--- config.mk ---
export PLATFORM = asap7
export DESIGN_NAME = mem_arbiter
export DESIGN_NICKNAME = d
export VERILOG_FILES = /design/src/rtl/edulent_mem_pkg.sv /design/src/rtl/mem_arb_pick.sv /design/src/rtl/mem_arbiter.sv
export SDC_FILE = /design/constraint.sdc
export NUM_CORES = 1
export LEC_CHECK = 0
export ABC_AREA = 1
export BUFFER_PORTS_ARGS = -buffer_cell BUFx2_ASAP7_75t_R
export CELL_PAD_IN_SITES_DETAIL_PLACEMENT = 0
export CELL_PAD_IN_SITES_GLOBAL_PLACEMENT = 1
export CORE_ASPECT_RATIO = 0.8
export CORE_MARGIN = 1.2
export CORE_UTILIZATION = 44
export CORNER = TC
export CTS_BUF_LIST = BUFx2_ASAP7_75t_R BUFx4_ASAP7_75t_R BUFx8_ASAP7_75t_R
export DETAILED_ROUTE_END_ITERATION = 10
export GPL_TIMING_DRIVEN = 0
export PLACE_DENSITY = 0.86
export SLEW_MARGIN = 20
export SYNTH_ARGS = -nofsm -noshare
export SYNTH_HDL_FRONTEND = slang
export SYNTH_SLANG_ARGS = --single-unit
--- constraint.sdc ---
# times in ps, capacitances in fF
create_clock -name i_clk -period 310 [get_ports i_clk]
set_input_delay 0 -clock i_clk [delete_from_list [all_inputs] [get_ports i_clk]]
set_output_delay 0 -clock i_clk [all_outputs]
set_load 1 [all_outputs]
--- src/rtl/edulent_mem_pkg.sv ---
// rtl/edulent_mem_pkg.sv - shared types and constants for the program/data RAM arbiter
package edulent_mem_pkg;

  // Default RAM geometry, shared with the RAM wrapper.
  localparam int MEM_ADDR_W = 8;
  localparam int MEM_DATA_W = 8;

  // Port identifiers, also the encoding of last_grant.
  localparam logic PORT_CPU = 1'b0;
  localparam logic PORT_LDR = 1'b1;

  typedef enum logic [1:0] {
    IDLE,
    ISSUE,
    CAPTURE
  } arb_state_t;

endpackage

--- src/rtl/mem_arb_pick.sv ---
// rtl/mem_arb_pick.sv - combinational two-way winner select for the RAM arbiter
//
// Ports:
//   req0_i       CPU request
//   req1_i       loader request
//   last_grant_i port that won the previous access
//   valid_o      at least one request present
//   port_o       winning port id (PORT_CPU / PORT_LDR)
module mem_arb_pick
  import edulent_mem_pkg::*;
#(
  parameter bit FIXED_PRIO = 1'b0
) (
  input  logic req0_i,
  input  logic req1_i,
  input  logic last_grant_i,
  output logic valid_o,
  output logic port_o
);

  always_comb begin
    valid_o = req0_i | req1_i;
    port_o  = PORT_CPU;
    if (req0_i && req1_i) begin
      // Contention: CPU always wins in fixed mode, otherwise the port
      // that did not win last time.
      port_o = FIXED_PRIO ? PORT_CPU : ~last_grant_i;
    end else if (req1_i) begin
      port_o = PORT_LDR;
    end
  end

endmodule

--- src/rtl/mem_arbiter.sv ---
// rtl/mem_arbiter.sv - two-port arbiter sharing one synchronous-read RAM
//
// Ports:
//   i_clk, i_rst               clock, async active-high reset
//   i_reqN/i_weN/i_addrN/i_wdataN  port N command (0 = CPU, 1 = loader)
//   o_gntN                     pulse: port N command issued to the RAM
//   o_rvalidN/o_rdataN         pulse + held read result for port N
//   o_mem_en/we/addr/wdata     registered RAM command
//   i_mem_rdata                RAM read data, valid the cycle after a read
module mem_arbiter
  import edulent_mem_pkg::*;
#(
  parameter int ADDR_W     = MEM_ADDR_W,
  parameter int DATA_W     = MEM_DATA_W,
  parameter int FIXED_PRIO = 0
) (
  input  logic              i_clk,
  input  logic              i_rst,
  input  logic              i_req0,
  input  logic              i_req1,
  input  logic              i_we0,
  input  logic              i_we1,
  input  logic [ADDR_W-1:0] i_addr0,
  input  logic [ADDR_W-1:0] i_addr1,
  input  logic [DATA_W-1:0] i_wdata0,
  input  logic [DATA_W-1:0] i_wdata1,
  output logic              o_gnt0,
  output logic              o_gnt1,
  output logic              o_rvalid0,
  output logic              o_rvalid1,
  output logic [DATA_W-1:0] o_rdata0,
  output logic [DATA_W-1:0] o_rdata1,
  output logic              o_mem_en,
  output logic              o_mem_we,
  output logic [ADDR_W-1:0] o_mem_addr,
  output logic [DATA_W-1:0] o_mem_wdata,
  input  logic [DATA_W-1:0] i_mem_rdata
);

  arb_state_t        state_q;
  logic              last_grant_q;
  logic              gnt0_q, gnt1_q;
  logic              rvalid0_q, rvalid1_q;
  logic [DATA_W-1:0] rdata0_q, rdata1_q;
  logic              mem_en_q, mem_we_q;
  logic [ADDR_W-1:0] mem_addr_q;
  logic [DATA_W-1:0] mem_wdata_q;

  logic              win_valid_d;
  logic              win_port_d;
  logic              sel_we_d;
  logic [ADDR_W-1:0] sel_addr_d;
  logic [DATA_W-1:0] sel_wdata_d;

  mem_arb_pick #(
    .FIXED_PRIO(FIXED_PRIO != 0)
  ) u_pick (
    .req0_i      (i_req0),
    .req1_i      (i_req1),
    .last_grant_i(last_grant_q),
    .valid_o     (win_valid_d),
    .port_o      (win_port_d)
  );

  assign sel_we_d    = (win_port_d == PORT_LDR) ? i_we1    : i_we0;
  assign sel_addr_d  = (win_port_d == PORT_LDR) ? i_addr1  : i_addr0;
  assign sel_wdata_d = (win_port_d == PORT_LDR) ? i_wdata1 : i_wdata0;

  // The RAM command registers double as the request latch, and last_grant_q
  // doubles as the latched port id since it is updated on every issue.
  always_ff @(posedge i_clk or posedge i_rst) begin
    if (i_rst) begin
      state_q      <= IDLE;
      last_grant_q <= PORT_LDR;
      gnt0_q       <= 1'b0;
      gnt1_q       <= 1'b0;
      rvalid0_q    <= 1'b0;
      rvalid1_q    <= 1'b0;
      rdata0_q     <= '0;
      rdata1_q     <= '0;
      mem_en_q     <= 1'b0;
      mem_we_q     <= 1'b0;
      mem_addr_q   <= '0;
      mem_wdata_q  <= '0;
    end else begin
      gnt0_q    <= 1'b0;
      gnt1_q    <= 1'b0;
      rvalid0_q <= 1'b0;
      rvalid1_q <= 1'b0;
      mem_en_q  <= 1'b0;
      mem_we_q  <= 1'b0;
      case (state_q)
        IDLE: begin
          if (win_valid_d) begin
            state_q      <= ISSUE;
            last_grant_q <= win_port_d;
            gnt0_q       <= (win_port_d == PORT_CPU);
            gnt1_q       <= (win_port_d == PORT_LDR);
            mem_en_q     <= 1'b1;
            mem_we_q     <= sel_we_d;
            mem_addr_q   <= sel_addr_d;
            mem_wdata_q  <= sel_wdata_d;
          end
        end
        ISSUE: begin
          // mem_we_q still holds the issued command's direction here.
          state_q <= mem_we_q ? IDLE : CAPTURE;
        end
        CAPTURE: begin
          state_q <= IDLE;
          if (last_grant_q == PORT_CPU) begin
            rdata0_q  <= i_mem_rdata;
            rvalid0_q <= 1'b1;
          end else begin
            rdata1_q  <= i_mem_rdata;
            rvalid1_q <= 1'b1;
          end
        end
        default: state_q <= IDLE;
      endcase
    end
  end

  assign o_gnt0      = gnt0_q;
  assign o_gnt1      = gnt1_q;
  assign o_rvalid0   = rvalid0_q;
  assign o_rvalid1   = rvalid1_q;
  assign o_rdata0    = rdata0_q;
  assign o_rdata1    = rdata1_q;
  assign o_mem_en    = mem_en_q;
  assign o_mem_we    = mem_we_q;
  assign o_mem_addr  = mem_addr_q;
  assign o_mem_wdata = mem_wdata_q;

endmodule

# Word level (Yosys, flattened, before mapping)
# Cells that the tools add are included.
# op_classes
eq_ne	3
n_mux	20
bitwise	3
n_reduce_logical	5
# op_table
op	count
two-way mux 8 bit	2
two-way mux 1 bit	15
AND reduction 2 bit	3
two-way mux 2 bit	2
case mux 2 bit (2 select lines)	1
== test 2 x 1 -> 1 bit (second input constant)	1
== test 2 bit (second input constant)	1
logical NOT 2 bit	1
!= test 2 x 1 -> 1 bit (second input constant)	1
NOT 1 bit	2
logical AND 1 bit	1
bitwise OR 1 bit	1
# totals
reg_bits	41
input_bits	46
out_inout_bits	38
wordCells	43

# Depth between registers and ports, before layout
# Gate-level depths: netlist (run 1).
# depth
word_depth	5
ltp_mapped	7
mapped_depth_nobuf	5

# By module
# From an unflattened synthesis (run 1), not the netlist that was laid out.
# hier_totals
hier_cells	263
hier_area_um2	36.319
# modules_own_cells
module	n_inst	cells_per_inst	area_per_inst_um2	seq_area_each_um2
mem_arbiter	1	260	36.056	15.542
mem_arb_pick	1	3	0.262	0.000

# Worst setup path before layout (run 1)
# No wires, ideal clock.
# synth_timing
path_type	reg2reg
startpoint	reg last_grant_q
endpoint	reg rdata1_q[0], in the netlist o_rdata1[0]
setup_time_ps	26.9
arrival_ps	191.1
required_time_ps	283.1
setup_slack_ps	92.0
path_stages_with_launch	7
path_buffers	2
synth_period_minus_slack_ps	218.0
cell_sequence	DFFASRHQNx1 INVx2 AND3x1 BUFx3 BUFx4f NAND2x1 OAI21x1
# synth_via
elab_chain_cells	1
# synth_lines
element	line_no	text
from (decl)	mem_arbiter.sv:41	logic last_grant_q;
from (signal assigned)	mem_arbiter.sv:96	last_grant_q <= win_port_d;
AND reduction 2 bit (no line)	--	
to (signal assigned)	mem_arbiter.sv:115	rdata1_q <= i_mem_rdata;
to (decl)	mem_arbiter.sv:44	logic [DATA_W-1:0] rdata0_q, rdata1_q;
# Every way passes these cells.
# A chain may end at the register's enable or synchronous reset.

# Worst setup path after layout (run 1)
# layout_timing
startpoint	reg last_grant_q
endpoint	reg mem_addr_q[3], in the netlist o_mem_addr[3]
# layout_via
elab_chain_cells	3
# layout_lines
element	line_no	text
NOT 1 bit	mem_arb_pick.sv:27	port_o = FIXED_PRIO ? PORT_CPU : ~last_grant_i;
two-way mux 1 bit	mem_arb_pick.sv:24	if (req0_i && req1_i) begin
two-way mux 8 bit	mem_arbiter.sv:66	assign sel_addr_d = (win_port_d == PORT_LDR) ? i_addr1 : i_addr0;
to (signal assigned)	mem_arbiter.sv:101	mem_addr_q <= sel_addr_d;
to (decl)	mem_arbiter.sv:46	logic [ADDR_W-1:0] mem_addr_q;
# Every way passes these cells.

==> impl_metrics.json, run 1 <==
{
  "status": "finished clean",
  "rrSetupSlack_ps": 50,
  "synth_cell_type_count": 20,
  "comb_power_share_pct": 57.2,
  "first_pass_iters": 3,
  "ys.flop_type": "DFFASRHQNx1",
  "io_pins": 84,
  "start_kind": "flip-flop",
  "drtIter0Drc": 29,
  "cts_resized": 0,
  "drc": 0,
  "fin_crit_sh_pct": 83.9,
  "syn_avg_cell_area_um2": 0.133,
  "ctsHoldBuffers": 101,
  "clkTransAtPathRegs_ps": 36,
  "drive_above_1_share_pct": 48.2,
  "htree_levels": 2,
  "report.final.slew_viol_count": 0,
  "placed_area_um2": 43.9,
  "min_path_cells": 5,
  "path_max_fanout": 10,
  "fin_nets": 541,
  "wl_m2_um": 250,
  "grt_pass1_wl_um": 1220,
  "postCtsSetupBuffers": 0,
  "peakVddDrop_mv": 6.78,
  "setup_tns_ps": 0,
  "worstMarginPinSlew_ps": 74.1,
  "vias": 2815,
  "worstSkewPairLatency_ps": 53,
  "clkSinkCount": 41,
  "grt_max_degree": 25,
  "fin_cells": 552,
  "end_kind": "flip-flop",
  "ys_ff_latch": 41,
  "yosys.area.top_type_share_pct": 45.5,
  "area_growth_pct": 52.8,
  "grt_pass1_vias": 2902,
  "start_util_pct": 46.3,
  "p_leak_uw": 0.0367,
  "n_fill_cell": 427,
  "rr_startpoint": "last_grant_q",
  "placed_cells": 437,
  "drv_cap": 0,
  "cts-buffers-inserted": 5,
  "finClkSkew_ps": 4.63,
  "final.min_clock_period_ps": 260,
  "hp-start": "i_req0",
  "swShare_pct": 40.1,
  "wl_per_cell_um": 1.29,
  "yosys.area.top_type": "DFFASRHQNx1",
  "cts.path.max_buffers": 2,
  "coreArea_um2": 73.9,
  "antenna_left": 0,
  "dp_hpwl_um": 523,
  "pwr-share-seq_pct": 34.6,
  "hp-class": "primary input to flip-flop",
  "switchingPower_uw": 348,
  "via_per_inst": 5.10,
  "power_frac_clock_pct": 8.1,
  "async_flop_share_pct": 100,
  "design_area_um2": 52.2,
  "die_h_um": 10.3,
  "worstPathRequired_ps": 347,
  "r2r_cells": 8,
  "clockRootBuffer": "BUFx2",
  "max_freq_ghz": 3.84,
  "whs_endpoint": "o_mem_en",
  "arrival_ps": 297,
  "wl_m3_um": 344,
  "hold_viol_final": 0,
  "portBuffers": 82,
  "cts_tree": "done",
  "timing.hold.ws_ps": 3.07,
  "diodes": 0,
  "die_x_um": 12.3,
  "totalWireLength_um": 714,
  "p_per_area_nw_per_um2": 16600,
  "synth.most_common_cell": "INVx1",
  "gp_congestion": 0.544,
  "final-setup-viol-count": 0,
  "grt-ovfl-total": 0,
  "intPower_uw": 520,
  "synth_area_leaders": "DFFASRHQNx1 45%, OAI21x1 11%, NOR2x1 9.0%",
  "rows": 28,
  "synth_common_cells": "66 x INVx1, 41 x DFFASRHQNx1, 35 x NOR2x1",
  "rr_endpoint": "o_mem_addr[3]",
  "rsz0062_at_grt": "false",
  "relSlewSlack_pct": 76.8,
  "yosysWarnings": 1,
  "synth_area_um2": 34.2,
  "ys_seq_area_share_pct": 45.5,
  "grt_use_total_pct": 7.28,
  "synthCells": 258,
  "dieArea_um2": 126,
  "worstSetupPathType": "flip-flop to flip-flop",
  "wl_m4_um": 66
}
[worst max path at each step]
| stage | startpoint | to | slack [ps] |
|---|---|---|---|
| floorplan | last_grant_q | o_rdata1[0] | 92 |
| global placement | last_grant_q | o_rdata1[0] | 80 |
| detailed placement | last_grant_q | o_rdata1[0] | 78 |
| CTS | last_grant_q | o_mem_addr[5] | 49 |
| global route | last_grant_q | o_mem_wdata[5] | 40 |
| finish | last_grant_q | o_mem_addr[3] | 50 |
[layer usage]
layer / track usage [%] / share of wire [%] / up-vias
M7: 0 / 0 / -
M3: 14.9 / 48 / 144
M6: 0 / 0 / 0
M4: 2.94 / 9.2 / 56
M2: 14.2 / 35 / 1446
M1: - / - / 1169
M5: 3.48 / 7.4 / 0
[metrics by stage]
step                setup WS, ps  total power [µW]  utilization (%)
floorplan                   92.0               616                -
CTS                         49.5               871             70.1
global route                39.6               909             70.7
finish                      49.8               868             70.7
detailed placement          77.6               736             59.4
global placement            80.4               730             58.9
[registers in the layout, summed over array words and instances, names as in the netlist]
name and flops:
o_rdata1 8, o_rvalid0 1, last_grant_q 1, o_rdata0 8
o_mem_en 1, state_q 2, o_rvalid1 1, o_mem_we 1
o_gnt0 1, o_mem_wdata 8, o_gnt1 1, o_mem_addr 8
[critical path, cell delays in order (launching register included)]
cell	delay, ps
DFFASRHQNx1	78
INVx2	22
NAND2x2	22
BUFx3	37
AOI21x1	18
NOR2x1	13
BUFx2	20
OAI21x1	11
BUFx2	20
[placed cells by master (no fill, tap or decap)]
cell | Yosys | layout
AND2x2 | 1 | 1
AND3x1 | 3 | 3
AO21x1 | 1 | 1
AOI211x1 | 1 | 1
AOI21x1 | 16 | 16
BUFx12f | 3 | 3
BUFx16f | 0 | 1
BUFx2 | 1 | 196
BUFx3 | 5 | 5
BUFx4 | 1 | 1
BUFx4f | 1 | 1
BUFx6f | 2 | 2
DFFASRHQNx1 | 41 | 41
INVx1 | 66 | 65
INVx2 | 12 | 15
NAND2x1 | 21 | 21
NAND2x2 | 13 | 13
NOR2x1 | 35 | 35
OAI21x1 | 33 | 33
OR2x2 | 1 | 1
TIEHIx1 | 1 | 41
[kinds of logic after synthesis]
| family | synth area share [%] |
|---|---|
| AO/OA/AOI/OAI | 17.5 |
| buffers and inverters | 15.8 |
| flip-flops | 45.5 |
| other | 0.128 |
| AND/OR/NAND/NOR | 21.2 |
[power groups by stage]
stage          sequential (µW)  clock (µW)  combinational (µW)
4_1_cts                    301        72.5                 497
2_1_floorplan              302           0                 314
3_3_place_gp               306           0                 424
6_report                   301        70.5                 497
5_1_grt                    305        76.7                 527
3_5_place_dp               307           0                 430
[area by class of cell]
class                           count  area [µm²]  share of cell area (%)
Buffer                             13        1.81                    3.46
Timing Repair Buffer              190        14.1                    27.0
Multi-Input combinational cell    125        13.2                    25.3
Inverter                           78        3.60                    6.89
Clock inverter                      2       0.117                   0.223
Tie cell                           41        1.79                    3.43
Sequential cell                    41        15.5                    29.8
Clock buffer                        6       0.437                   0.837
Tap cell                           56        1.63                    3.13
No activity file was read; power rests on OpenSTA's default activity.
==> run 2, diff against run 1 <==
--- a/config.mk
+++ b/config.mk
@@ -5,18 +5,18 @@
 export SDC_FILE = /design/constraint.sdc
 export NUM_CORES = 1
 export LEC_CHECK = 0
-export ABC_AREA = 1
+export ABC_AREA = 0
 export BUFFER_PORTS_ARGS = -buffer_cell BUFx2_ASAP7_75t_R
 export CELL_PAD_IN_SITES_DETAIL_PLACEMENT = 0
 export CELL_PAD_IN_SITES_GLOBAL_PLACEMENT = 1
 export CORE_ASPECT_RATIO = 0.8
 export CORE_MARGIN = 1.2
-export CORE_UTILIZATION = 44
+export CORE_UTILIZATION = 35
 export CORNER = TC
 export CTS_BUF_LIST = BUFx2_ASAP7_75t_R BUFx4_ASAP7_75t_R BUFx8_ASAP7_75t_R
 export DETAILED_ROUTE_END_ITERATION = 10
 export GPL_TIMING_DRIVEN = 0
-export PLACE_DENSITY = 0.86
+export PLACE_DENSITY = 0.76
 export SLEW_MARGIN = 20
 export SYNTH_ARGS = -nofsm -noshare
 export SYNTH_HDL_FRONTEND = slang
==> constraint.sdc (replaced) <==
# times in ps, capacitances in fF
create_clock -name i_clk -period 215 [get_ports i_clk]
set_input_delay 0 -clock i_clk [delete_from_list [all_inputs] [get_ports i_clk]]
set_output_delay 0 -clock i_clk [all_outputs]
set_load 1 [all_outputs]
==> run 2 against run 1 <==
  * The run now ends with negative setup slack unresolved
  * Wire length increased by 2.0%
  * Global-route usage barely moved
  * Critical path depth fell by 3
  * First-iteration DRC count up 6.9%
  * Register-to-register slack got worse by 55 ps
  * Cell count shrank 15%
==> impl_metrics.json, run 2 <==
{
  "cts_tree": "done",
  "yosysWarnings": 1,
  "drive_above_1_share_pct": 68.3,
  "antenna_left": 0,
  "grt-ovfl-total": 0,
  "final_common_cell": "BUFx2",
  "dp_hpwl_um": 435,
  "hp-start": "i_req0",
  "hold_viol_final": 0,
  "status": "complete, but fails checks",
  "report.final.slew_viol_count": 0,
  "ff_latch_area_um2": 15.5,
  "first_pass_iters": 4,
  "wl_per_cell_um": 1.56,
  "synthAdderAreaFrac_pct": 0,
  "arrival_ps": 271,
  "p_per_area_nw_per_um2": 23600,
  "syn_avg_cell_area_um2": 0.165,
  "violations": "negative setup slack",
  "htree_levels": 2,
  "relSlewSlack_pct": 77.3,
  "synth_cell_type_count": 21,
  "grt_max_degree": 26,
  "die_x_um": 11.9,
  "synth_comb_area_leader": "compound AO/OA/AOI/OAI gates",
  "clockRootBuffer": "BUFx2",
  "grt_pass1_wl_um": 1110,
  "peakVddDrop_mv": 6.39,
  "worstPathRequired_ps": 266,
  "yosys.area.top_type_share_pct": 60.9,
  "final_cell_mix": "211 x BUFx2, 43 x INVx1, 41 x DFFASRHQNx1, 41 x TIEHIx1, 17 x OA21x2",
  "rsz0062_at_grt": "true",
  "fin_nets": 458,
  "min_path_cells": 3,
  "synthCells": 155,
  "hp-class": "primary input to flip-flop",
  "ys_seq_area_share_pct": 60.9,
  "io_pins": 84,
  "cts.path.max_buffers": 2,
  "start_util_pct": 37.0,
  "synth-xor-area-share_pct": 0,
  "cts-buffers-inserted": 5,
  "start_kind": "flip-flop",
  "final_util_pct": 65.7,
  "synth_area_um2": 25.5,
  "n_fill_cell": 340,
  "synth_common_cells": "45 x INVx1, 41 x DFFASRHQNx1, 17 x OA21x2",
  "coreArea_um2": 68.9,
  "synthSimpleGateAreaFrac_pct": 8.46,
  "grt_pass1_vias": 2417,
  "async_flop_share_pct": 100,
  "placed_cells": 333,
  "multi_input_area_um2": 7.14,
  "clkSinkCount": 41,
  "fin_crit_sh_pct": 103,
  "gp_congestion": 0.524,
  "final-setup-viol-count": 9,
  "die_h_um": 10.0,
  "synth_compound_area_share_pct": 19.5,
  "end_kind": "flip-flop",
  "rows": 27,
  "area_growth_pct": 77.5,
  "drv_cap": 0,
  "fin_cells": 467,
  "via_per_inst": 5.39,
  "final.min_clock_period_ps": 220,
  "rr_endpoint": "o_mem_wdata[5]",
  "path_max_fanout": 10,
  "whs_endpoint": "o_mem_wdata[2]",
  "synth.most_common_cell": "INVx1",
  "worstMarginPinSlew_ps": 72.6,
  "clkTransAtPathRegs_ps": 39,
  "portBuffers": 83,
  "grt_use_total_pct": 7.26,
  "synth_area_leaders": "DFFASRHQNx1 61%, AO222x2 11%, INVx1 7.7%",
  "r2r_cells": 5,
  "ys.flop_type": "DFFASRHQNx1",
  "rr_startpoint": "state_q[1]",
  "dieArea_um2": 120,
  "max_freq_ghz": 4.54,
  "setup_slack_ps": -5.45,
  "design_area_um2": 45.3,
  "drc": 0,
  "finClkSkew_ps": 6.00,
  "worstSkewPairLatency_ps": 55,
  "yosys.area.top_type": "DFFASRHQNx1",
  "vias": 2517,
  "placed_area_um2": 35.2,
  "p_leak_uw": 0.0333,
  "diodes": 0,
  "ys_ff_latch": 41,
  "rrSetupSlack_ps": -5,
  "totalWireLength_um": 728,
  "worstSetupPathType": "flip-flop to flip-flop",
  "drtIter0Drc": 31
}
-- run 2: cell types whose count changed after synthesis, moves of 4 or more --
cell and change:
NAND2x2 -13, AO222x2 +16, AOI21x1 -15, NAND2x1 -21, OR2x2 +15, OA21x2 +17, NOR2x1 -34, INVx1 -21
BUFx3 -4, OAI21x1 -32, INVx2 -10
-- run 2: worst max path at each step --
stage | startpoint | cells after the start | slack (ps) | endpoint
2_1_floorplan | state_q[1] | 5 | -2 | o_mem_addr[1]
3_5_place_dp | state_q[1] | 5 | -11 | o_mem_addr[3]
3_3_place_gp | state_q[1] | 5 | -11 | o_mem_wdata[6]
6_report | state_q[1] | 5 | -5 | o_mem_wdata[5]
4_1_cts | state_q[1] | 4 | -6 | o_mem_addr[2]
5_1_grt | state_q[1] | 5 | -9 | o_mem_wdata[5]
-- run 2: logic make-up after synthesis --
family                 count (synthesis)
AO/OA/AOI/OAI                         37
other                                  1
flip-flops                            41
AND/OR/NAND/NOR                       23
buffers and inverters                 53
-- run 2: repair_timing --
item | in CTS | in global routing
gates cloned | 2 | 0
hold buffers | 101 | 21
setup buffers | 4 | 0
resized for setup | 8 | 2
pin swaps | 3 | 4
endpoints found under the hold margin | 69 | 15
setup endpoints to repair | 17 | 26
-- run 2: area by class of cell --
type                            instances  share of cell area, %
Multi-Input combinational cell         60                   15.8
Buffer                                  4                   1.35
Sequential cell                        41                   34.3
Timing Repair Buffer                  210                   34.6
Timing Repair inverter                  2                  0.258
Inverter                               47                   4.73
Clock inverter                          1                  0.161
Tap cell                               54                   3.48
Tie cell                               41                   3.96
Clock buffer                            7                   1.35
-- run 2: metrics by stage --
step	setup TNS, ps	worst slack, ps	hold slack (ps)	power [µW]
detailed placement	-91.3	-10.8	20.7	899
CTS	-65.0	-6.20	-3.19	1060
global route	-101	-8.79	1.48	1110
finish	-39.8	-5.45	4.56	1070
floorplan	-14.3	-1.69	13.1	736
global placement	-91.4	-10.6	29.4	894
-- run 2: critical path, stage by stage, from the launching register on --
cell and delay, ps:
DFFASRHQNx1 73, AND2x4 28, BUFx3 18, AND2x6 26, BUFx4f 26, AO222x2 43
-- run 2: routing by layer --
| metal | vias up | global-route usage [%] | wire length (µm) | part of all wire [%] |
|---|---|---|---|---|
| M7 | - | 0 | 0 | 0 |
| M6 | 0 | 0 | 0 | 0 |
| M5 | 0 | 2.84 | 36 | 4.9 |
| M4 | 39 | 4.60 | 118 | 16 |
| M3 | 197 | 14.0 | 334 | 46 |
| M2 | 1309 | 14.3 | 239 | 33 |
| M1 | 972 | - | - | - |
-- run 2: report_power, final --
group | total [µW] | internal (µW) | switching, µW
Clock | 118 | 45.7 | 72.3
Combinational | 541 | 309 | 232
Sequential | 409 | 375 | 34.6
Total | 1070 | 729 | 339
